This run uses the ASAP7 PDK with modified .lib files. The gates' delay, capacitance and power values were changed, so the results differ from those of the original ASAP7. The other PDK files (.lef, .gds, wire RC) are unchanged.

[src/rtl/draw_layer_scheduler.sv]
// Four-layer priority scheduler for the VGA drawing path with a shadow priority table committed at frame start.
// Optional per-layer blinking is built only when LAYER_BLINK_EN is defined.
module draw_layer_scheduler #(
  parameter int unsigned BLINK_FRAMES    = 16,
  parameter logic [7:0]  TRANSPARENT_RGB = 8'hFF
) (
  input  logic       clk,
  input  logic       reset,
  input  logic       startOfFrame,
  input  logic [3:0] drawRequest,
  input  logic [7:0] RGB0,
  input  logic [7:0] RGB1,
  input  logic [7:0] RGB2,
  input  logic [7:0] RGB3,
  input  logic       cfgWrite,
  input  logic [1:0] cfgSlot,
  input  logic [1:0] cfgLayer,
  input  logic       cfgEnable,
  input  logic       cfgBlink,
  output logic       cfgReady,
  output logic       cfgPending,
  output logic       cfgError,
  output logic       drawRequestOut,
  output logic [7:0] RGBOut,
  output logic [1:0] winnerLayer
);

  localparam logic [1:0] IDLE    = 2'd0;
  localparam logic [1:0] PENDING = 2'd1;
  localparam logic [1:0] COMMIT  = 2'd2;

  localparam logic [3:0][1:0] RESET_SLOTS = {2'd3, 2'd2, 2'd1, 2'd0};

  if (BLINK_FRAMES < 2 || BLINK_FRAMES > 255) begin : g_bad_blink_frames
    $error("BLINK_FRAMES must be in 2..255");
  end

  logic [1:0]      state;
  logic [1:0]      state_next;
  logic            wr_en;
  logic            commit_ok;
  logic            err;
  logic [3:0][1:0] act_slot;
  logic [3:0][1:0] shd_slot;
  logic [3:0]      act_en;
  logic [3:0]      shd_en;
  logic [3:0]      act_blink;
  logic [3:0]      shd_blink;
  logic            blink_phase;

  // Config FSM: writes are refused only during the single COMMIT cycle
  always_comb begin
    state_next = state;
    wr_en      = 1'b0;
    case (state)
      IDLE: begin
        if (cfgWrite) begin
          wr_en      = 1'b1;
          state_next = PENDING;
        end
      end
      PENDING: begin
        wr_en = cfgWrite;
        if (startOfFrame) state_next = COMMIT;
      end
      COMMIT:  state_next = IDLE;
      default: state_next = IDLE;
    endcase
  end

  always_ff @(posedge clk) begin
    if (reset) state <= IDLE;
    else       state <= state_next;
  end

  // Four distinct 2-bit ids are necessarily a permutation of 0..3
  always_comb begin
    commit_ok = (shd_slot[0] != shd_slot[1]) && (shd_slot[0] != shd_slot[2]) &&
                (shd_slot[0] != shd_slot[3]) && (shd_slot[1] != shd_slot[2]) &&
                (shd_slot[1] != shd_slot[3]) && (shd_slot[2] != shd_slot[3]);
  end

  always_ff @(posedge clk) begin
    if (reset) begin
      act_slot  <= RESET_SLOTS;
      shd_slot  <= RESET_SLOTS;
      act_en    <= 4'hF;
      shd_en    <= 4'hF;
      act_blink <= 4'h0;
      shd_blink <= 4'h0;
      err       <= 1'b0;
    end else if (state == COMMIT) begin
      if (commit_ok) begin
        act_slot  <= shd_slot;
        act_en    <= shd_en;
        act_blink <= shd_blink;
        err       <= 1'b0;
      end else begin
        shd_slot  <= act_slot;
        shd_en    <= act_en;
        shd_blink <= act_blink;
        err       <= 1'b1;
      end
    end else if (wr_en) begin
      shd_slot[cfgSlot]   <= cfgLayer;
      shd_en[cfgLayer]    <= cfgEnable;
      shd_blink[cfgLayer] <= cfgBlink;
    end
  end

  assign cfgReady   = (state != COMMIT);
  assign cfgPending = (state == PENDING);
  assign cfgError   = err;

`ifdef LAYER_BLINK_EN
  logic [7:0] frame_cnt;

  // Phase flips when the frame counter wraps; the pulse cycle itself still sees the old phase
  always_ff @(posedge clk) begin
    if (reset) begin
      frame_cnt   <= 8'd0;
      blink_phase <= 1'b0;
    end else if (startOfFrame) begin
      if (frame_cnt == 8'(BLINK_FRAMES - 1)) begin
        frame_cnt   <= 8'd0;
        blink_phase <= ~blink_phase;
      end else begin
        frame_cnt <= frame_cnt + 8'd1;
      end
    end
  end
`else
  assign blink_phase = 1'b0;
`endif

  logic [3:0][7:0] rgb;
  logic [3:0]      opaque;
  logic [3:0]      eligible;
  logic            win_req;
  logic [7:0]      win_rgb;
  logic [1:0]      win_layer;

  assign rgb = {RGB3, RGB2, RGB1, RGB0};

  always_comb begin
    opaque = 4'h0;
    for (int l = 0; l < 4; l++) opaque[l] = (rgb[l] != TRANSPARENT_RGB);
  end

  assign eligible = drawRequest & act_en & opaque & ~(act_blink & {4{blink_phase}});

  // Scan from lowest priority upward so the lowest eligible slot overwrites last
  always_comb begin
    win_req   = 1'b0;
    win_rgb   = 8'h00;
    win_layer = 2'd0;
    for (int s = 3; s >= 0; s--) begin
      if (eligible[act_slot[s]]) begin
        win_req   = 1'b1;
        win_rgb   = rgb[act_slot[s]];
        win_layer = act_slot[s];
      end
    end
  end

  always_ff @(posedge clk) begin
    if (reset) begin
      drawRequestOut <= 1'b0;
      RGBOut         <= 8'h00;
      winnerLayer    <= 2'd0;
    end else begin
      drawRequestOut <= win_req;
      RGBOut         <= win_rgb;
      winnerLayer    <= win_layer;
    end
  end

endmodule
[config.mk]
export PLATFORM = asap7
export DESIGN_NAME = draw_layer_scheduler
export DESIGN_NICKNAME = d
export VERILOG_FILES = /design/src/rtl/draw_layer_scheduler.sv
export SDC_FILE = /design/constraint.sdc
export NUM_CORES = 1
export LEC_CHECK = 0
export BC_NLDM_LIB_FILES = /design/modified/asap7sc7p5t_AO_RVT_FF_nldm_211120.lib /design/modified/asap7sc7p5t_INVBUF_RVT_FF_nldm_220122.lib /design/modified/asap7sc7p5t_OA_RVT_FF_nldm_211120.lib /design/modified/asap7sc7p5t_SIMPLE_RVT_FF_nldm_211120.lib /design/modified/asap7sc7p5t_SEQ_RVT_FF_nldm_220123.lib
export BUFFER_PORTS_ARGS = -buffer_cell BUFx2_ASAP7_75t_R
export CAP_MARGIN = 25
export CORE_ASPECT_RATIO = 1.5
export CORE_UTILIZATION = 25
export CORNER = BC
export CTS_CLUSTER_SIZE = 16
export DETAILED_ROUTE_END_ITERATION = 12
export PLACE_DENSITY = 0.49
export SKIP_LAST_GASP = 1
export SYNTH_ARGS = -nofsm -noshare
export SYNTH_HDL_FRONTEND = slang
export SYNTH_SLANG_ARGS = --single-unit
[constraint.sdc]
# times in ps, capacitances in fF
create_clock -name clk -period 580 [get_ports clk]
set_input_delay 58 -clock clk [delete_from_list [all_inputs] [get_ports clk]]
set_output_delay 58 -clock clk [all_outputs]
set_load 1 [all_outputs]
[asap7_excerpts/config.mk]
# From asap7/config.mk (excerpt)
# A value set with ?= is a default, which the design's own settings replace.
export DONT_USE_CELLS          = *x1p*_ASAP7* *xp*_ASAP7*
export DONT_USE_CELLS          += SDF* ICG*
export MIN_ROUTING_LAYER       ?= M2
export MIN_CLK_ROUTING_LAYER   ?= M4
export MAX_ROUTING_LAYER       ?= M7
[asap7_excerpts/tech.lef]
# From asap7/lef/asap7_tech_1x_201209.lef (excerpt)
LAYER M2
  TYPE ROUTING ;
  DIRECTION HORIZONTAL ;
  WIDTH 0.018 ;
  PITCH 0.045 0.036 ;
END M2
LAYER M3
  TYPE ROUTING ;
  DIRECTION VERTICAL ;
  PITCH 0.036 ;
  WIDTH 0.018 ;
END M3
LAYER M4
  TYPE ROUTING ;
  DIRECTION HORIZONTAL ;
  PITCH 0.048 ;
  WIDTH 0.024 ;
END M4
LAYER M5
  TYPE ROUTING ;
  DIRECTION VERTICAL ;
  PITCH 0.048 ;
  WIDTH 0.024 ;
END M5
LAYER M6
  TYPE ROUTING ;
  DIRECTION HORIZONTAL ;
  PITCH 0.064 ;
  WIDTH 0.032 ;
END M6
LAYER M7
  TYPE ROUTING ;
  DIRECTION VERTICAL ;
  PITCH 0.064 ;
  WIDTH 0.032 ;
  TYPE ROUTING ;
  DIRECTION VERTICAL ;
END M7
# From asap7/lef/asap7sc7p5t_28_R_1x_220121a.lef (excerpt)
SITE asap7sc7p5t
  CLASS CORE ;
  SIZE 0.054 BY 0.270 ;
END asap7sc7p5t
[asap7_excerpts/setRC.tcl]
# From asap7/setRC.tcl (excerpt)
# kohm/um and fF/um, for estimates until the routed wires are extracted.
set_layer_rc -layer M2 -resistance 4.62311E-02 -capacitance 1.84542E-01
set_layer_rc -layer M3 -resistance 3.63251E-02 -capacitance 1.53955E-01
set_layer_rc -layer M4 -resistance 2.03083E-02 -capacitance 1.89434E-01
set_layer_rc -layer M5 -resistance 1.93005E-02 -capacitance 1.71593E-01
set_layer_rc -layer M6 -resistance 1.18619E-02 -capacitance 1.76146E-01
set_layer_rc -layer M7 -resistance 1.25311E-02 -capacitance 1.47030E-01
set_wire_rc -signal -resistance 3.23151E-02 -capacitance 1.73323E-01
set_wire_rc -clock -resistance 5.13971E-02 -capacitance 1.44549E-01
[asap7_excerpts/modified/cells.lib]
/* modified .lib (not the original values) */
/* An excerpt, not the whole library; the values are the modified ones that the flow read. Cells:
   for some kinds of gate, the type with the most total area after synthesis (run 1). Some cells of
   the worst setup path after synthesis (run 1) are included. Delay tables are given for some arcs
   of that path, cut to the rows and columns near its slews and loads. Of an arc's conditions, only
   those that set its delay on the path are kept. The other tables are samples, cut to their first
   index points. Units and nominal conditions, the same in each file, are given once. Everything
   else is left out. */
/* /design/modified/asap7sc7p5t_AO_RVT_FF_nldm_211120.lib (modified) */
library (asap7sc7p5t_AO_RVT_FF_nldm_211120) {
  delay_model : table_lookup;
  capacitive_load_unit (1,ff);
  leakage_power_unit : "1pW";
  time_unit : "1ps";
  voltage_unit : "1V";
  nom_voltage : 0.77;
  lu_table_template (delay_template_7x7_x1) {
    variable_1 : input_net_transition;
    variable_2 : total_output_net_capacitance;
  }
  cell (AO21x1_ASAP7_75t_R) {
    area : 0.08748;
    leakage_power () {
      value : 63.1516;
    }
    pin (Y) {
      direction : output;
      function : "(A1 * A2) + (B)";
    }
    pin (A1) {
      direction : input;
      capacitance : 0.539407;
    }
    pin (A2) {
      direction : input;
      capacitance : 0.551731;
    }
    pin (B) {
      direction : input;
      capacitance : 0.551983;
    }
  }
  cell (AOI211x1_ASAP7_75t_R) {
    area : 0.17496;
    pin (Y) {
      direction : output;
      function : "(!A1 * !B * !C) + (!A2 * !B * !C)";
      timing () {
        related_pin : "A2";
        timing_sense : negative_unate;
        timing_type : combinational;
        cell_fall (delay_template_7x7_x1) {
          index_1 ("10, 20");
          index_2 ("1.44, 2.88, 5.76");
          values ( \
            "18.7597, 25.5925, 39.2726", \
            "22.2171, 29.1978, 42.7341" \
          );
        }
      }
    }
    pin (A1) {
      direction : input;
      capacitance : 0.79672;
    }
    pin (A2) {
      direction : input;
      capacitance : 0.86739;
    }
    pin (B) {
      direction : input;
      capacitance : 0.848314;
    }
    pin (C) {
      direction : input;
      capacitance : 0.921922;
    }
  }
  cell (AOI22x1_ASAP7_75t_R) {
    area : 0.1458;
    pin (Y) {
      direction : output;
      function : "(!A1 * !B1) + (!A1 * !B2) + (!A2 * !B1) + (!A2 * !B2)";
      timing () {
        related_pin : "A1";
        timing_sense : negative_unate;
        timing_type : combinational;
        when : "(A2 * !B1 * B2)";
        cell_rise (delay_template_7x7_x1) {
          index_1 ("20, 40, 80");
          index_2 ("5.76, 11.52");
          values ( \
            "31.0451, 48.1132", \
            "38.7316, 55.8997", \
            "50.7042, 70.7244" \
          );
        }
      }
    }
    pin (A1) {
      direction : input;
      capacitance : 1.04305;
    }
    pin (A2) {
      direction : input;
      capacitance : 1.16142;
    }
    pin (B1) {
      direction : input;
      capacitance : 0.959775;
    }
    pin (B2) {
      direction : input;
      capacitance : 1.08625;
    }
  }
}
/* /design/modified/asap7sc7p5t_INVBUF_RVT_FF_nldm_220122.lib (modified) */
library (asap7sc7p5t_INVBUF_RVT_FF_nldm_211120) {
  lu_table_template (delay_template_7x7_x1) {
    variable_1 : input_net_transition;
    variable_2 : total_output_net_capacitance;
  }
  cell (BUFx2_ASAP7_75t_R) {
    area : 0.0729;
    leakage_power () {
      value : 80.0203;
    }
    pin (Y) {
      direction : output;
      function : "A";
    }
    pin (A) {
      direction : input;
      capacitance : 0.669369;
    }
  }
  cell (BUFx6f_ASAP7_75t_R) {
    area : 0.1458;
    pin (Y) {
      direction : output;
      function : "A";
      timing () {
        related_pin : "A";
        timing_sense : positive_unate;
        timing_type : combinational;
        cell_fall (delay_template_7x7_x1) {
          index_1 ("20, 40, 80");
          index_2 ("5.76, 11.52");
          values ( \
            "20.6166, 23.7063", \
            "25.7526, 28.9856", \
            "32.984, 36.461" \
          );
        }
      }
    }
    pin (A) {
      direction : input;
      capacitance : 1.54647;
    }
  }
  cell (INVx1_ASAP7_75t_R) {
    area : 0.04374;
    leakage_power () {
      value : 28.0499;
    }
    pin (Y) {
      direction : output;
      function : "!A";
      timing () {
        related_pin : "A";
        timing_sense : negative_unate;
        timing_type : combinational;
        cell_rise (delay_template_7x7_x1) {
          index_1 ("5, 10");
          index_2 ("0.72, 1.44");
          values ( \
            "5.40546, 7.46082", \
            "6.94372, 9.21103" \
          );
        }
      }
    }
    pin (A) {
      direction : input;
      capacitance : 0.587996;
    }
  }
}
/* /design/modified/asap7sc7p5t_OA_RVT_FF_nldm_211120.lib (modified) */
library (asap7sc7p5t_OA_RVT_FF_nldm_211120) {
  lu_table_template (delay_template_7x7_x1) {
    variable_1 : input_net_transition;
    variable_2 : total_output_net_capacitance;
  }
  power_lut_template (power_template_7x7_x1) {
    variable_1 : input_transition_time;
    variable_2 : total_output_net_capacitance;
  }
  cell (OA211x2_ASAP7_75t_R) {
    area : 0.11664;
    leakage_power () {
      value : 150.522;
    }
    pin (Y) {
      direction : output;
      function : "(A1 * B * C) + (A2 * B * C)";
      timing () {
        related_pin : "B";
        timing_sense : positive_unate;
        timing_type : combinational;
        when : "(A1 * A2 * C)";
        cell_fall (delay_template_7x7_x1) {
          index_1 ("5, 10");
          index_2 ("1.44, 2.88");
          values ( \
            "20.201, 22.4753", \
            "21.4521, 23.7238" \
          );
        }
      }
      internal_power () {
        related_pin : "C";
        when : "(!A1 * A2 * B)";
        rise_power (power_template_7x7_x1) {
          index_1 ("5, 10, 20");
          index_2 ("1.44, 2.88");
          values ( \
            "0.229777, 0.235784", \
            "0.227647, 0.23345", \
            "0.225002, 0.229905" \
          );
        }
      }
    }
    pin (A1) {
      direction : input;
      capacitance : 0.660223;
    }
    pin (A2) {
      direction : input;
      capacitance : 0.695911;
    }
    pin (B) {
      direction : input;
      capacitance : 0.533161;
    }
    pin (C) {
      direction : input;
      capacitance : 0.545658;
    }
  }
  cell (OA31x2_ASAP7_75t_R) {
    area : 0.2187;
    pin (Y) {
      direction : output;
      function : "(A1 * B1) + (A2 * B1) + (A3 * B1)";
      timing () {
        related_pin : "A1";
        timing_sense : positive_unate;
        timing_type : combinational;
        cell_fall (delay_template_7x7_x1) {
          index_1 ("10, 20, 40");
          index_2 ("1.44, 2.88, 5.76");
          values ( \
            "14.3548, 16.3475, 19.6579", \
            "15.6279, 17.6273, 20.9277", \
            "17.4948, 19.5567, 22.9066" \
          );
        }
      }
    }
    pin (A1) {
      direction : input;
      capacitance : 1.19177;
    }
    pin (A2) {
      direction : input;
      capacitance : 1.19702;
    }
    pin (A3) {
      direction : input;
      capacitance : 1.4136;
    }
    pin (B1) {
      direction : input;
      capacitance : 0.67852;
    }
  }
}
/* /design/modified/asap7sc7p5t_SIMPLE_RVT_FF_nldm_211120.lib (modified) */
library (asap7sc7p5t_SIMPLE_RVT_FF_nldm_250407) {
  lu_table_template (delay_template_7x7) {
    variable_1 : input_net_transition;
    variable_2 : total_output_net_capacitance;
  }
  power_lut_template (power_template_7x7) {
    variable_1 : input_transition_time;
    variable_2 : total_output_net_capacitance;
  }
  cell (AND2x2_ASAP7_75t_R) {
    area : 0.08748;
    cell_leakage_power : 144.395;
    leakage_power () {
      value : 144.395;
    }
    pin (Y) {
      direction : output;
      function : "(A * B)";
      internal_power () {
        related_pin : "B";
        rise_power (power_template_7x7) {
          index_1 ("5, 10");
          index_2 ("1.44, 2.88, 5.76");
          values ( \
            "0.970156, 1.00255, 1.03374", \
            "0.955487, 0.983805, 1.01814" \
          );
        }
      }
    }
    pin (A) {
      direction : input;
      capacitance : 0.446766;
    }
    pin (B) {
      direction : input;
      capacitance : 0.455839;
    }
  }
  cell (AND4x2_ASAP7_75t_R) {
    area : 0.11664;
    pin (Y) {
      direction : output;
      function : "(A * B * C * D)";
      timing () {
        related_pin : "D";
        timing_sense : positive_unate;
        timing_type : combinational;
        cell_rise (delay_template_7x7) {
          index_1 ("5, 10");
          index_2 ("1.44, 2.88");
          values ( \
            "29.9719, 33.7028", \
            "30.6836, 34.4147" \
          );
        }
      }
    }
    pin (A) {
      direction : input;
      capacitance : 0.51891;
    }
    pin (B) {
      direction : input;
      capacitance : 0.484777;
    }
    pin (C) {
      direction : input;
      capacitance : 0.48298;
    }
    pin (D) {
      direction : input;
      capacitance : 0.496987;
    }
  }
  cell (NAND2x1_ASAP7_75t_R) {
    area : 0.08748;
    cell_leakage_power : 72.2926;
    leakage_power () {
      value : 72.2926;
    }
    pin (Y) {
      direction : output;
      function : "(!A) + (!B)";
    }
    pin (A) {
      direction : input;
      capacitance : 1.21925;
    }
    pin (B) {
      direction : input;
      capacitance : 1.22102;
    }
  }
  cell (NAND2x2_ASAP7_75t_R) {
    area : 0.1458;
    pin (Y) {
      direction : output;
      function : "(!A) + (!B)";
      timing () {
        related_pin : "B";
        timing_sense : negative_unate;
        timing_type : combinational;
        cell_fall (delay_template_7x7) {
          index_1 ("40, 80, 160");
          index_2 ("5.76, 11.52");
          values ( \
            "18.6349, 27.0915", \
            "23.1065, 34.3703", \
            "27.8527, 42.9568" \
          );
        }
      }
    }
    pin (A) {
      direction : input;
      capacitance : 2.37197;
    }
    pin (B) {
      direction : input;
      capacitance : 2.51059;
    }
  }
  cell (NOR2x1_ASAP7_75t_R) {
    area : 0.08748;
    cell_leakage_power : 37.6158;
    leakage_power () {
      value : 37.6158;
    }
    pin (Y) {
      direction : output;
      function : "(!A * !B)";
      timing () {
        related_pin : "A";
        timing_sense : negative_unate;
        timing_type : combinational;
        cell_rise (delay_template_7x7) {
          index_1 ("5, 10, 20");
          index_2 ("0.72, 1.44");
          values ( \
            "6.31528, 8.07355", \
            "7.44964, 9.26403", \
            "8.91106, 11.0743" \
          );
        }
      }
    }
    pin (A) {
      direction : input;
      capacitance : 1.02407;
    }
    pin (B) {
      direction : input;
      capacitance : 1.03794;
    }
  }
  cell (OR3x1_ASAP7_75t_R) {
    area : 0.08748;
    cell_leakage_power : 60.4296;
    leakage_power () {
      value : 60.4296;
    }
    pin (Y) {
      direction : output;
      function : "(A) + (B) + (C)";
      timing () {
        related_pin : "A";
        timing_sense : positive_unate;
        timing_type : combinational;
        cell_rise (delay_template_7x7) {
          index_1 ("5, 10, 20");
          index_2 ("0.72, 1.44, 2.88");
          values ( \
            "10.385, 12.5487, 16.6044", \
            "11.8479, 14.0144, 18.0779", \
            "13.8461, 16.0439, 20.163" \
          );
        }
      }
    }
    pin (A) {
      direction : input;
      capacitance : 0.790971;
    }
    pin (B) {
      direction : input;
      capacitance : 0.741956;
    }
    pin (C) {
      direction : input;
      capacitance : 0.781984;
    }
  }
  cell (XNOR2x2_ASAP7_75t_R) {
    area : 0.16038;
    cell_leakage_power : 239.266;
    leakage_power () {
      value : 239.266;
    }
    pin (Y) {
      direction : output;
      function : "(A * B) + (!A * !B)";
      timing () {
        related_pin : "A";
        timing_sense : non_unate;
        timing_type : combinational;
        cell_rise (delay_template_7x7) {
          index_1 ("5, 10, 20");
          index_2 ("1.44, 2.88, 5.76");
          values ( \
            "25.9191, 28.7534, 33.8419", \
            "27.3634, 30.2044, 35.2878", \
            "29.8911, 32.7285, 37.825" \
          );
        }
      }
    }
    pin (A) {
      direction : input;
      capacitance : 0.909082;
    }
    pin (B) {
      direction : input;
      capacitance : 0.852046;
    }
  }
}
/* /design/modified/asap7sc7p5t_SEQ_RVT_FF_nldm_220123.lib (modified) */
library (asap7sc7p5t_SEQ_RVT_FF_nldm_220123) {
  lu_table_template (delay_template_7x7) {
    variable_1 : input_net_transition;
    variable_2 : total_output_net_capacitance;
  }
  power_lut_template (passive_power_template_7x1) {
    variable_1 : input_transition_time;
  }
  cell (DFFHQNx1_ASAP7_75t_R) {
    area : 0.2916;
    leakage_power () {
      value : 209.47;
    }
    pin (QN) {
      direction : output;
      function : "IQN";
      timing () {
        related_pin : "CLK";
        timing_sense : non_unate;
        timing_type : rising_edge;
        cell_rise (delay_template_7x7) {
          index_1 ("5, 10");
          index_2 ("0.72, 1.44");
          values ( \
            "34.0924, 37.4571", \
            "35.6811, 39.0055" \
          );
        }
      }
    }
    pin (CLK) {
      direction : input;
      capacitance : 0.584651;
      internal_power () {
        when : "(!D * !QN)";
        fall_power (passive_power_template_7x1) {
          index_1 ("5, 10, 20");
          values ( \
            "0.693441, 0.687844, 0.682862" \
          );
        }
      }
    }
    pin (D) {
      direction : input;
      capacitance : 0.695912;
    }
    ff (IQN,IQNN) {
      clocked_on : "CLK";
      next_state : "!D";
    }
  }
}
The following results are with the modified .lib, not the original.
== Yosys cells after proc, flatten, opt, wreduce, memory -nomap -nowiden ==
Cells that the tools add are included.
Word-level totals
  flip-flop bits (word level): 38
  bits in latches: 0
  RAM bits: 0
  ROM bits: 0
  logic and storage cells: 96
  memories kept: 0
Cells by class
  add/sub/neg operators: 0
  multiply operators: 0
  divide/modulo/power cells: 0
  order comparisons: 8
  equal/unequal tests: 15
  shift operators: 0
  multiplexer cells: 46
  bitwise operators: 2
  reduce and logical (&&, ||, !) cells: 10
Operators with widths (number)
  2-to-1 mux 8 bit: 11
  binary-select mux 8 bit (select 2 bit): 4
  inequality test 8 bit (second input constant): 4
  less-than comparator 2 x 3 -> 1 bit (second input constant): 6
  2-to-1 mux 2 bit: 7
  2-to-1 mux 4 bit: 3
  inequality test 2 bit: 6
  2-to-1 mux 1 bit: 11
  AND 4 bit: 2
  binary-select mux 1 bit (select 2 bit): 4
  bitwise mux 8 bit: 1
  logical AND 1 bit: 7
  inequality test 2 bit (second input constant): 3
  bitwise mux 4 bit: 1
  demux 2 bit (select 2 bit): 1
  greater-or-equal comparator 2 x 1 -> 1 bit (second input constant): 2
  case mux 2 bit (2 select lines): 1
  demux 1 bit (select 2 bit): 1
  == test 2 x 1 -> 1 bit (second input constant): 1
  == test 2 bit (second input constant): 1
  logical NOT 2 bit: 1
  case mux 1 bit (2 select lines): 1
  AND reduction 2 bit: 1
  nonzero test 2 bit: 1

== Logic depth before layout (Yosys ltp) ==
Gate-level depths: netlist (run 1).
  word-level depth: 8
  mapped depth: 9
  gate-level depth less buffers: 6

== Least setup slack after synthesis (run 1) ==
No wires, ideal clock.
  path kind: in2reg
  start point: input port RGB0[0]
  end point: register RGBOut[7]
  library setup time: 8.4 ps
  arrival: 258.8 ps
  slack: 312.9 ps
  stages on the path: 7
  buffers on the path: 1
  cell sequence: AND4x2 > AOI211x1 > AOI22x1 > NAND2x2 > BUFx6f > OA31x2 > OA211x2
On the way
  word-level cells in the longest chain between the ends: 8
  elaborated cells on any way between the ends: 14
  classes of those cells: eq/ne (1); mux (12); bitwise (1)
RTL lines
  from (decl): RTL line 11  | input logic [7:0] RGB0,
  inequality test 8 bit *: RTL line 147  | for (int l = 0; l < 4; l++) opaque[l] = (rgb[l] != TRANSPARENT_RGB);
  AND 4 bit *: RTL line 150  | assign eligible = drawRequest & act_en & opaque & ~(act_blink & {4{blink_phase}});
  binary-select mux 1 bit (select 2 bit): RTL line 158  | if (eligible[act_slot[s]]) begin
  2-to-1 mux 1 bit (not written as such): RTL line 158
  2-to-1 mux 8 bit (3 in a row): RTL line 158
  2-to-1 mux 8 bit *: RTL line 158
  to (signal assigned): RTL line 173  | RGBOut <= win_rgb;
  to (decl): RTL line 24  | output logic [7:0] RGBOut,
Mark *: on every way between the ends. The rest lies on a longest branch, timed or not. The select of a mux whose other input is x is not followed.
A chain may end at the register's enable or synchronous reset.

== Worst setup path in the final report (run 1) ==
  start point: register state[1]
  end point: output port cfgReady
On the way
  word-level cells in the longest chain between the ends: 1
RTL lines
  from (decl): RTL line 38  | logic [1:0] state;
  from (signal assigned): RTL line 73  | else state <= state_next;
  inequality test 2 bit: RTL line 111  | assign cfgReady = (state != COMMIT);
  to (decl): RTL line 20  | output logic cfgReady,
No other way between the ends.

== Use of the excerpt's cells after synthesis (run 1) ==
Cells by type
  DFFHQNx1: number 38, area 11.081 µm²
  OA211x2: number 52, area 6.065 µm²
  AND2x2: number 66, area 5.774 µm²
  AO21x1: number 56, area 4.899 µm²
  NAND2x1: number 51, area 4.461 µm²
  INVx1: number 62, area 2.712 µm²
  BUFx2: number 34, area 2.479 µm²
  OR3x1: number 24, area 2.100 µm²
  NOR2x1: number 23, area 2.012 µm²
  XNOR2x2: number 12, area 1.925 µm²
  AOI22x1: number 6, area 0.875 µm²
  AOI211x1: number 4, area 0.700 µm²
  BUFx6f: number 3, area 0.437 µm²
  OA31x2: number 2, area 0.437 µm²
  AND4x2: number 2, area 0.233 µm²
  NAND2x2: number 1, area 0.146 µm²
  types not in the excerpt (15): number 108, area 12.131 µm²
  all cells: number 544, area 58.466 µm²

== Slew, load and delay along the worst setup path after synthesis (run 1) ==
No wires, ideal clock.
Launch
  path kind: in2reg
  input arrival: 58.0 ps
Arcs
  AND4x2: arc D to Y, transitions rise to rise, slew at the input 0.0 ps, load capacitance 2.07 fF, arc delay 30.9 ps, arrival at the output 88.9 ps
  AOI211x1: arc A2 to Y, transitions rise to fall, slew at the input 15.9 ps, load capacitance 4.60 fF, arc delay 35.8 ps, arrival at the output 124.7 ps
  AOI22x1: arc A1 to Y, transitions fall to rise, slew at the input 59.3 ps, load capacitance 7.47 fF, arc delay 50.0 ps, arrival at the output 174.8 ps
  NAND2x2: arc B to Y, transitions rise to fall, slew at the input 69.1 ps, load capacitance 7.86 fF, arc delay 25.7 ps, arrival at the output 200.5 ps
  BUFx6f: arc A to Y, transitions fall to fall, slew at the input 35.1 ps, load capacitance 7.83 fF, arc delay 25.7 ps, arrival at the output 226.1 ps
  OA31x2: arc A1 to Y, transitions fall to fall, slew at the input 12.5 ps, load capacitance 0.52 fF, arc delay 13.4 ps, arrival at the output 239.5 ps
  OA211x2: arc B to Y, transitions fall to fall, slew at the input 5.8 ps, load capacitance 0.69 fF, arc delay 19.2 ps, arrival at the output 258.8 ps
End of the path
  arrival: 258.8 ps
  data required time: 571.6 ps
  slack: 312.9 ps

The following results are with the modified .lib, not the original.
==> load_flow_metrics.sql, run 1 <==
INSERT INTO impl_metrics (metric_group, metric, value, unit) VALUES
('outcome', 'outcome', 'complete, no violations', ''),
('synthesis', 'synth_top_cell_by_area', 'DFFHQNx1_ASAP7_75t_R', ''),
('die', 'initial_utilization', '0.253', ''),
('synthesis', 'yosysSeqAreaShare', '0.190', ''),
('die', 'floorplan.die_area', '300', 'µm²'),
('setup_path', 'crit_slowest_cell', 'INVx1_ASAP7_75t_R', ''),
('job', 'cap_violations', '0', ''),
('sta', 'worstMarginPinSlew', '172', 'ps'),
('final_layout', 'share_of_post_route_cells_with_drive_strength_above_1', '0.409', ''),
('clock_network', 'clock-sinks', '38', ''),
('clock_network', 'ctsHtreeMaxLevel', '2', ''),
('synthesis', 'synthTopCellsByArea', 'DFFHQNx1_ASAP7_75t_R, OA211x2_ASAP7_75t_R, AND2x2_ASAP7_75t_R', ''),
('global_routing', 'number_of_global_route_vias_before_repair', '4672', ''),
('setup_path', 'arrival_time_of_data_at_the_critical_path_endpoint', '294', 'ps'),
('synthesis', 'ys_warn_count', '1', ''),
('clock_network', 'clock_network_latency_to_the_later_pin_of_the_worst_skew_pair', '53', 'ps'),
('final_layout', 'multiInputGateArea', '41.7', 'µm²'),
('drt', 'first_pass_iters', '4', ''),
('pwr', 'power_per_cell_area', '5800', 'nW/µm²'),
('pwr', 'finalPower', '0.378', 'mW'),
('sta', 'hold_vio_cnt_final', '0', ''),
('clock_network', 'clock_path_buffers', '2', ''),
('final_layout', 'final_cell_area', '65.3', 'µm²'),
('setup_path', 'r2r-start', 'act_slot[2]$_SDFFE_PP1P_', ''),
('global_routing', 'grt_pass1_wl', '2520', 'µm'),
('clock_network', 'cts_root_buf', 'BUFx4_ASAP7_75t_R', ''),
('final_layout', 'area.growth.synth_to_final', '11.6', '%'),
('synthesis', 'synth.cell_area', '58.5', 'µm²'),
('global_routing', 'global_route.usage.total', '0.0661', ''),
('setup_path', 'worst_setup_path_end_kind', 'primary output', ''),
('sta', 'slew_violations', '0', ''),
('placement', 'placedInstanceArea', '64.0', 'µm²'),
('global_routing', 'gr-total-overflow', '0', ''),
('setup_path', 'path_depth', '4', ''),
('sta', 'relSlewSlack', '0.462', ''),
('synthesis', 'yosysMostFrequentCell', 'AND2x2_ASAP7_75t_R', ''),
('setup_path', 'critical_path_peak_fanout', '24', ''),
('sta', 'final.setup.tns', '0', 'ps'),
('worst_hold_path', 'hold_path_class', 'input pin to register', ''),
('die', 'die_y', '20.7', 'µm'),
('sta', 'period_share', '0.607', ''),
('sta', 'finalCriticalPeriod', '352', 'ps'),
('placement', 'port_buffers', '58', ''),
('setup_path', 'timing.reg2reg.worst_path_depth', '6', ''),
('synthesis', 'netlist-cell-type-count', '31', ''),
('final_layout', 'fin_nets', '619', ''),
('setup_path', 'critPathMaxStageDelay', '80', 'ps'),
('synthesis', 'asyncSetResetFlopFracSynth', '0', ''),
('clock_network', 'cts-resized-gates', '0', ''),
('setup_path', 'critPathLaunch', 'state[1]$_SDFFE_PP0P_', ''),
('synthesis', 'netlist.area_leader.share', '0.190', ''),
('setup_path', 'cp-endpoint', 'cfgReady', ''),
('drt', 'wirelength', '1650', 'µm'),
('setup_path', 'reg2reg_slack', '249', 'ps'),
('clock_network', 'cts_setup_buffers', '0', ''),
('synthesis', 'synth_top_flop_cell', 'DFFHQNx1_ASAP7_75t_R', ''),
('drt', 'post_drt_via_cell_ratio', '7.00', ''),
('worst_hold_path', 'min_delay_path_depth', '2', ''),
('clock_network', 'cts_inserted_buffers', '5', ''),
('drt', 'dr_total_vias', '4987', ''),
('final_layout', 'insertedDiodeCount', '0', ''),
('pwr', 'peakVddDrop', '1.69', 'mV'),
('sta', 'whs', '18.1', 'ps'),
('drt', 'drc_markers', '0', ''),
('drt', 'routedWlPerCell', '2.32', 'µm'),
('drt', 'antenna_left', '0', ''),
('die', 'core', '231', 'µm²'),
('clock_network', 'tritoncts', 'built', ''),
('synthesis', 'mappedNetlistNets', '590', ''),
('setup_path', 'critPathKind', 'register to primary output', ''),
('die', 'rows', '69', '');
## registers in the layout (all words and copies together), names as in the netlist
register and cells:
act_slot 8, shd_en 4, cfgError 1, winnerLayer 2, shd_slot 8, act_en 4, state 2, RGBOut 8
drawRequestOut 1
## layout make-up
class                   count  area share
clock inverters             2     0.00625
multi-input cells         406       0.638
clock buffers               6      0.0127
flip-flops and latches     38       0.170
inverters                  62      0.0415
repair buffers             60      0.0697
well taps                 138      0.0616
## worst min path at each step
stage                                       end                  start  slack, ps
final                     state[1]$_SDFFE_PP0P_           startOfFrame         18
after global routing      state[0]$_SDFFE_PP0P_               cfgWrite         16
after CTS                 state[1]$_SDFFE_PP0P_           startOfFrame         17
after detailed placement  state[1]$_SDFFE_PP0P_  state[1]$_SDFFE_PP0P_         51
after global placement    state[1]$_SDFFE_PP0P_  state[1]$_SDFFE_PP0P_         50
after floorplan           state[1]$_SDFFE_PP0P_  state[1]$_SDFFE_PP0P_         48
## worst reg2reg max path: stages, from the launching register on
cell	delay [ps]
DFFHQNx1_ASAP7_75t_R	95
BUFx3_ASAP7_75t_R	50
AND2x2_ASAP7_75t_R	29
AO22x1_ASAP7_75t_R	65
OR2x2_ASAP7_75t_R	45
OR2x2_ASAP7_75t_R	23
OA31x2_ASAP7_75t_R	17
## power by group
part | switching, mW | internal [mW] | total, mW
clock network | 0.0425 | 0.0643 | 0.107
registers | 0.00843 | 0.103 | 0.111
logic | 0.0662 | 0.0941 | 0.160
## per-stage QoR
stage	util	setup slack (ps)	instances
global placement	0.276	248	703
global route	0.282	211	712
floorplan	-	313	544
detailed placement	0.277	250	704
finish	0.282	228	712
CTS	0.282	225	712
## cell families (layout without fill, tap and decap cells)
family / count (synthesis) / in the layout / share of synthesized area
AO/OA/AOI/OAI: 188 / 188 / 0.366
AND/OR/NAND/NOR: 206 / 206 / 0.314
buffers and inverters: 100 / 130 / 0.0978
XOR/XNOR: 12 / 12 / 0.0329
flip-flops: 38 / 38 / 0.190
## cell usage in the layout (no fill, tap or decap), drive strengths merged
| cell type | count |
|---|---|
| AND3 | 16 |
| OR3 | 24 |
| CKINVDC | 1 |
| AOI211 | 4 |
| AOI22 | 6 |
| AOI221 | 4 |
| AND2 | 66 |
| XNOR2 | 12 |
| AO22 | 9 |
| OA211 | 52 |
| NOR2 | 23 |
| OA33 | 2 |
| OR4 | 5 |
| INV | 63 |
| OA31 | 2 |
| OAI21 | 2 |
| NAND2 | 52 |
| OR2 | 8 |
| OAI22 | 7 |
| AOI21 | 5 |
| AND4 | 12 |
| OA21 | 21 |
| AO32 | 17 |
| BUF | 66 |
| AO21 | 56 |
| DFFHQN | 38 |
| AO221 | 1 |
## metal layers
layer  vias up  wire length, µm  global-route usage
M7           -                0                   0
M6           0                0                   0
M5           0               51              0.0176
M4          41               98              0.0156
M3         251              909               0.152
M2        2714              592               0.131
M1        1981                -                   -
No activity file was read; power rests on OpenSTA's default activity.
==> inputs of run 2 (changes only) <==
Clock period 580 ps to 360 ps, I/O delays scaled along.
The following results are with the modified .lib, not the original.
==> load_flow_metrics.sql, run 2 (synthesized netlist as in run 1, its figures left out) <==
INSERT INTO impl_metrics (metric_group, metric, value, unit) VALUES
('die', 'die_y', '20.7', 'µm'),
('placement', 'port_buffers', '58', ''),
('setup_path', 'critical_path_peak_fanout', '17', ''),
('clock_network', 'ctsHoldBuffers', '2', ''),
('clock_network', 'cts.clk_slew.worst_paths', '24', 'ps'),
('pwr', 'internal_power', '0.457', 'mW'),
('clock_network', 'tritoncts', 'built', ''),
('sta', 'rsz0062_at_grt', 'no', ''),
('final_layout', 'area.growth.synth_to_final', '13.4', '%'),
('placement', 'placedInstanceArea', '65.0', 'µm²'),
('drt', 'post_drt_via_cell_ratio', '7.07', ''),
('final_layout', 'layout.cells.most_common', 'AND2x2_ASAP7_75t_R', ''),
('pwr', 'switchingPower', '0.188', 'mW'),
('global_routing', 'largest_net_degree_at_the_start_of_global_routing', '32', ''),
('drt', 'first_pass_iters', '4', ''),
('outcome', 'outcome', 'complete, no violations', ''),
('pwr', 'power_per_cell_area', '9730', 'nW/µm²'),
('final_layout', 'fin_nets', '633', ''),
('worst_hold_path', 'hold_path_class', 'input pin to register', ''),
('pwr', 'p_sw_frac', '0.292', ''),
('final_layout', 'final_cell_area', '66.3', 'µm²'),
('clock_network', 'clock_path_buffers', '2', ''),
('setup_path', 'arrival_time_of_data_at_the_critical_path_endpoint', '318', 'ps'),
('sta', 'relSlewSlack', '0.638', ''),
('final_layout', 'most-common-layout-cells', 'AND2x2_ASAP7_75t_R, INVx1_ASAP7_75t_R, BUFx2_ASAP7_75t_R, AO21x1_ASAP7_75t_R, OA211x2_ASAP7_75t_R', ''),
('pwr', 'power.share.combinational', '0.413', ''),
('job', 'cap_violations', '0', ''),
('die', 'die-width', '14.5', 'µm'),
('die', 'initial_utilization', '0.253', ''),
('setup_path', 'critPathMaxStageDelay', '60', 'ps'),
('placement', 'dp_hpwl', '1360', 'µm'),
('clock_network', 'cts_root_buf', 'BUFx4_ASAP7_75t_R', ''),
('sta', 'finalCriticalPeriod', '274', 'ps'),
('drt', 'drc_markers', '0', ''),
('die', 'core', '231', 'µm²'),
('pwr', 'p_leak', '51.0', 'nW'),
('global_routing', 'gr-total-overflow', '0', ''),
('clock_network', 'ctsHtreeMaxLevel', '2', ''),
('setup_path', 'crit_slowest_cell', 'OR3x1_ASAP7_75t_R', ''),
('drt', 'dr_total_vias', '5124', ''),
('clock_network', 'cts_setup_buffers', '0', ''),
('clock_network', 'clock-sinks', '38', ''),
('pwr', 'pwr-share-clk', '0.314', ''),
('setup_path', 'cp_cell_sequence', 'XNOR2x2 -> AO22x1 -> OR3x1 -> BUFx3 -> NAND2x1 -> OA211x2 -> OR2x2', ''),
('setup_path', 'critPathKind', 'register to register', ''),
('final_layout', 'top_registers', 'RGBOut x8, act_slot x8, shd_slot x8', ''),
('clock_network', 'cts_inserted_buffers', '5', ''),
('die', 'floorplan.die_area', '300', 'µm²'),
('clock_network', 'clock_network_latency_to_the_later_pin_of_the_worst_skew_pair', '52', 'ps'),
('drt', 'drt_iter0_markers', '105', ''),
('final_layout', 'insertedDiodeCount', '0', ''),
('final_layout', 'share_of_post_route_cells_with_drive_strength_above_1', '0.422', ''),
('clock_network', 'cts-resized-gates', '0', ''),
('sta', 'clock.fmax', '3650', 'MHz'),
('setup_path', 'cp_data_required_time', '404', 'ps'),
('drt', 'detailroute.wirelength.m4', '122', 'µm'),
('die', 'rows', '69', ''),
('die', 'design.portCount', '60', ''),
('global_routing', 'grt_pass1_wl', '2550', 'µm'),
('sta', 'clock_skew', '3.81', 'ps'),
('global_routing', 'global_route.usage.total', '0.0679', ''),
('sta', 'hold_vio_cnt_final', '0', ''),
('drt', 'antenna_left', '0', ''),
('global_routing', 'number_of_global_route_vias_before_repair', '4726', ''),
('sta', 'worstMarginPinSlew', '116', 'ps'),
('drt', 'm3WireLength', '921', 'µm'),
('setup_path', 'start_kind', 'register', ''),
('sta', 'period_share', '0.762', ''),
('sta', 'slew_violations', '0', ''),
('pwr', 'peakVddDrop', '2.64', 'mV'),
('sta', 'final.setup.tns', '0', 'ps'),
('drt', 'm2Wirelength', '578', 'µm'),
('setup_path', 'worst_setup_path_end_kind', 'register', ''),
('pwr', 'power.sequential.fraction', '0.273', ''),
('placement', 'gpl.final_weighted_congestion', '0.575', ''),
('drt', 'wirelength', '1700', 'µm'),
('sta', 'final_setup_fails', '0', ''),
('drt', 'routedWlPerCell', '2.34', 'µm');
-- run 2: critical path: cells and delay by family (launching register included) --
kind | cells | cell delay, ps
flops | 1 | 55
compound gates | 2 | 40
simple gates | 3 | 86
xor+xnor | 1 | 37
buf+inv | 1 | 43
-- run 2: path summary, 6_finish.rpt --
kind,startpoint,to,cells after the start,slack (ps)
max,shd_slot[4]$_SDFFE_PP0P_,act_en[0]$_SDFFE_PP1P_,7,86
min,cfgWrite,state[0]$_SDFFE_PP0P_,3,11
max reg2reg,shd_slot[4]$_SDFFE_PP0P_,act_en[0]$_SDFFE_PP1P_,7,86
min reg2reg,state[1]$_SDFFE_PP0P_,state[1]$_SDFFE_PP0P_,1,52
-- run 2: power by group through the flow --
stage | Sequential, mW | Clock, mW | Combinational [mW]
global route | 0.177 | 0.211 | 0.276
detailed placement | 0.182 | 0 | 0.265
floorplan | 0.179 | 0 | 0.220
finish | 0.176 | 0.203 | 0.266
CTS | 0.176 | 0.205 | 0.266
global placement | 0.182 | 0 | 0.263
-- run 2: area by class of cell --
cell class                 count  area (µm²)
clock buffer                   7        1.15
tap                          138        4.02
timing repair buffer          74        5.66
multi-input combinational    406        41.7
sequential                    38        11.1
inverter                      62        2.71
fill                        1107         165
-- run 2: metal layers --
metal / vias up / GRT usage / share of wire
M3: 282 / 0.155 / 0.54
M7: - / 0 / 0
M1: 2008 / - / -
M2: 2773 / 0.130 / 0.34
M5: 2 / 0.0223 / 0.044
M6: 0 / 0 / 0
M4: 59 / 0.0192 / 0.072
-- run 2: per-stage QoR --
stage               worst slack [ps]  instances  hold WS (ps)  power, mW   util
global route                    76.3        725          8.96      0.664  0.287
CTS                             85.7        725          9.72      0.647  0.287
floorplan                        115        544          38.1      0.399      -
detailed placement              64.5        716          50.7      0.447  0.281
global placement                67.9        716          49.8      0.445  0.281
finish                          85.8        725          11.0      0.645  0.287
==> inputs of run 3 (changes only) <==
Clock period 360 ps to 260 ps, I/O delays scaled along.
The following results are with the modified .lib, not the original.
==> load_flow_metrics.sql, run 3 (synthesized netlist as in run 1, its figures left out) <==
INSERT INTO impl_metrics (metric_group, metric, value, unit) VALUES
('outcome', 'outcome', 'complete, no violations', ''),
('sta', 'slew_violations', '0', ''),
('final_layout', 'area.growth.synth_to_final', '17.5', '%'),
('setup_path', 'reg2reg_to', 'act_en[0]$_SDFFE_PP1P_', ''),
('placement', 'dpl_worst_slack', '4.96', 'ps'),
('clock_network', 'cts_inserted_buffers', '5', ''),
('final_layout', 'share_of_post_route_cells_with_drive_strength_above_1', '0.456', ''),
('drt', 'post_drt_via_cell_ratio', '6.84', ''),
('pwr', 'peakVddDrop', '3.17', 'mV'),
('final_layout', 'most-common-layout-cells', 'AND2x2_ASAP7_75t_R, INVx1_ASAP7_75t_R, BUFx2_ASAP7_75t_R, AO21x1_ASAP7_75t_R, OA211x2_ASAP7_75t_R', ''),
('sta', 'final.setup.tns', '0', 'ps'),
('global_routing', 'global_route.usage.total', '0.0667', ''),
('setup_path', 'worst_setup_path_end_kind', 'primary output', ''),
('pwr', 'power_per_cell_area', '11800', 'nW/µm²'),
('die', 'floorplan.die_area', '300', 'µm²'),
('drt', 'dr_total_vias', '5178', ''),
('placement', 'port_buffers', '58', ''),
('clock_network', 'clock-sinks', '38', ''),
('sta', 'clock_skew', '2.78', 'ps'),
('drt', 'routedWlPerCell', '2.23', 'µm'),
('die', 'die-width', '14.5', 'µm'),
('clock_network', 'cts_root_buf', 'BUFx4_ASAP7_75t_R', ''),
('worst_hold_path', 'min_delay_path_depth', '3', ''),
('placement', 'dp_hpwl', '1380', 'µm'),
('worst_hold_path', 'timing.hold.worst_endpoint', 'shd_slot[1]$_SDFFE_PP0P_', ''),
('global_routing', 'grt_pass1_wl', '2510', 'µm'),
('die', 'core', '231', 'µm²'),
('sta', 'worstMarginPinSlew', '99.7', 'ps'),
('final_layout', 'top_registers', 'RGBOut x8, act_slot x8, shd_slot x8', ''),
('sta', 'finalCriticalPeriod', '244', 'ps'),
('drt', 'first_pass_iters', '4', ''),
('sta', 'final_setup_fails', '0', ''),
('sta', 'period_share', '0.937', ''),
('sta', 'hold_vio_cnt_final', '0', ''),
('setup_path', 'r2r-start', 'shd_slot[3]$_SDFFE_PP0P_', ''),
('setup_path', 'timing.reg2reg.worst_path_depth', '7', ''),
('setup_path', 'arrival_time_of_data_at_the_critical_path_endpoint', '218', 'ps'),
('sta', 'relSlewSlack', '0.688', ''),
('clock_network', 'ctsHtreeMaxLevel', '2', ''),
('sta', 'final.setup.worst_slack', '16.5', 'ps'),
('die', 'initial_utilization', '0.253', ''),
('clock_network', 'clock_path_buffers', '2', ''),
('worst_hold_path', 'min_from', 'cfgLayer[1]', ''),
('clock_network', 'clock_network_latency_to_the_later_pin_of_the_worst_skew_pair', '51', 'ps'),
('drt', 'antenna_left', '0', ''),
('final_layout', 'fin_nets', '665', ''),
('placement', 'gpl.final_weighted_congestion', '0.578', ''),
('sta', 'rsz0062_at_grt', 'no', ''),
('job', 'cap_violations', '0', ''),
('drt', 'drt_iter0_markers', '160', ''),
('sta', 'clock.fmax', '4110', 'MHz'),
('drt', 'drc_markers', '0', ''),
('setup_path', 'cp_data_required_time', '234', 'ps'),
('final_layout', 'fin_util', '0.297', ''),
('drt', 'wirelength', '1690', 'µm'),
('die', 'rows', '69', ''),
('die', 'die_y', '20.7', 'µm'),
('clock_network', 'cts.clk_slew.worst_paths', '21', 'ps'),
('setup_path', 'start_kind', 'register', ''),
('global_routing', 'gr-total-overflow', '0', ''),
('setup_path', 'critical_path_peak_fanout', '13', ''),
('global_routing', 'largest_net_degree_at_the_start_of_global_routing', '31', ''),
('setup_path', 'reg2reg_slack', '22', 'ps'),
('die', 'design.portCount', '60', ''),
('worst_hold_path', 'hold_path_class', 'input pin to register', ''),
('final_layout', 'insertedDiodeCount', '0', ''),
('final_layout', 'layout.cells.most_common', 'AND2x2_ASAP7_75t_R', ''),
('final_layout', 'num-fill-cells', '1129', ''),
('pwr', 'p_leak', '52.9', 'nW'),
('clock_network', 'tritoncts', 'built', ''),
('setup_path', 'critPathKind', 'register to primary output', ''),
('global_routing', 'number_of_global_route_vias_before_repair', '4833', '');
==> run 3: cell types whose count changed in the layout (fill, tap and decap cells not counted), sizes merged <==
cell,change
BUF,+30
INV,+2
==> run 3: worst max path at each step <==
stage                          startpoint                         to  cells after the start
floorplan                         RGB0[0]       RGBOut[7]$_SDFF_PP0_                      7
global placement                  RGB1[2]  winnerLayer[0]$_SDFF_PP0_                      7
detailed placement                RGB1[2]  winnerLayer[0]$_SDFF_PP0_                      7
CTS                 state[1]$_SDFFE_PP0P_                   cfgReady                      5
global route        state[1]$_SDFFE_PP0P_                   cfgReady                      5
finish              state[1]$_SDFFE_PP0P_                   cfgReady                      5
==> run 3: power by group <==
| part | total, mW | internal [mW] | switching, mW |
|---|---|---|---|
| Combinational | 0.398 | 0.239 | 0.159 |
| Clock | 0.167 | 0.0832 | 0.0843 |
| Sequential | 0.243 | 0.230 | 0.0132 |
| Total | 0.809 | 0.552 | 0.257 |
==> run 3: stage by stage <==
step / instance area [µm²] / hold WS (ps) / power [mW] / std cells
finish: 68.7 / 1.97 / 0.809 / 757
floorplan: 58.5 / 28.1 / 0.552 / 544
global placement: 67.9 / 43.8 / 0.645 / 748
global route: 68.7 / 0.160 / 0.833 / 757
detailed placement: 67.9 / 43.7 / 0.648 / 748
CTS: 68.7 / 0.409 / 0.812 / 757
==> run 3: worst max-delay path: stages, from the launching register on <==
cell and delay (ps):
DFFHQNx2_ASAP7_75t_R 51, INVx1_ASAP7_75t_R 19, AND2x2_ASAP7_75t_R 26, INVx2_ASAP7_75t_R 20
BUFx3_ASAP7_75t_R 28, BUFx2_ASAP7_75t_R 19
==> run 3: cell type report <==
type                            instances  area, µm²  share of cell area
Clock buffer                            5      0.510             0.00743
Clock inverter                          2      0.146             0.00212
Multi-Input combinational cell        406       41.7               0.607
Sequential cell                        38       11.1               0.162
Inverter                               62       2.73              0.0397
Tap cell                              138       4.02              0.0586
Timing Repair Buffer                  106       8.51               0.124
==> run 3: layer usage <==
metal,up-vias,wire [µm],part of all wire,global-route usage
M1,2072,-,-,-
M2,2785,562,0.33,0.123
M3,272,943,0.56,0.158
M4,49,116,0.069,0.0174
M5,0,63,0.037,0.0208
M6,0,0,0,0
M7,-,0,0,0
==> run 3: timing repair <==
item / in CTS / in global routing
hold buffers: 2 / 0
hold endpoints to repair: 2 / 0
setup buffers: 0 / 0
setup endpoints to repair: 1 / 1
gates resized for setup: 1 / 1
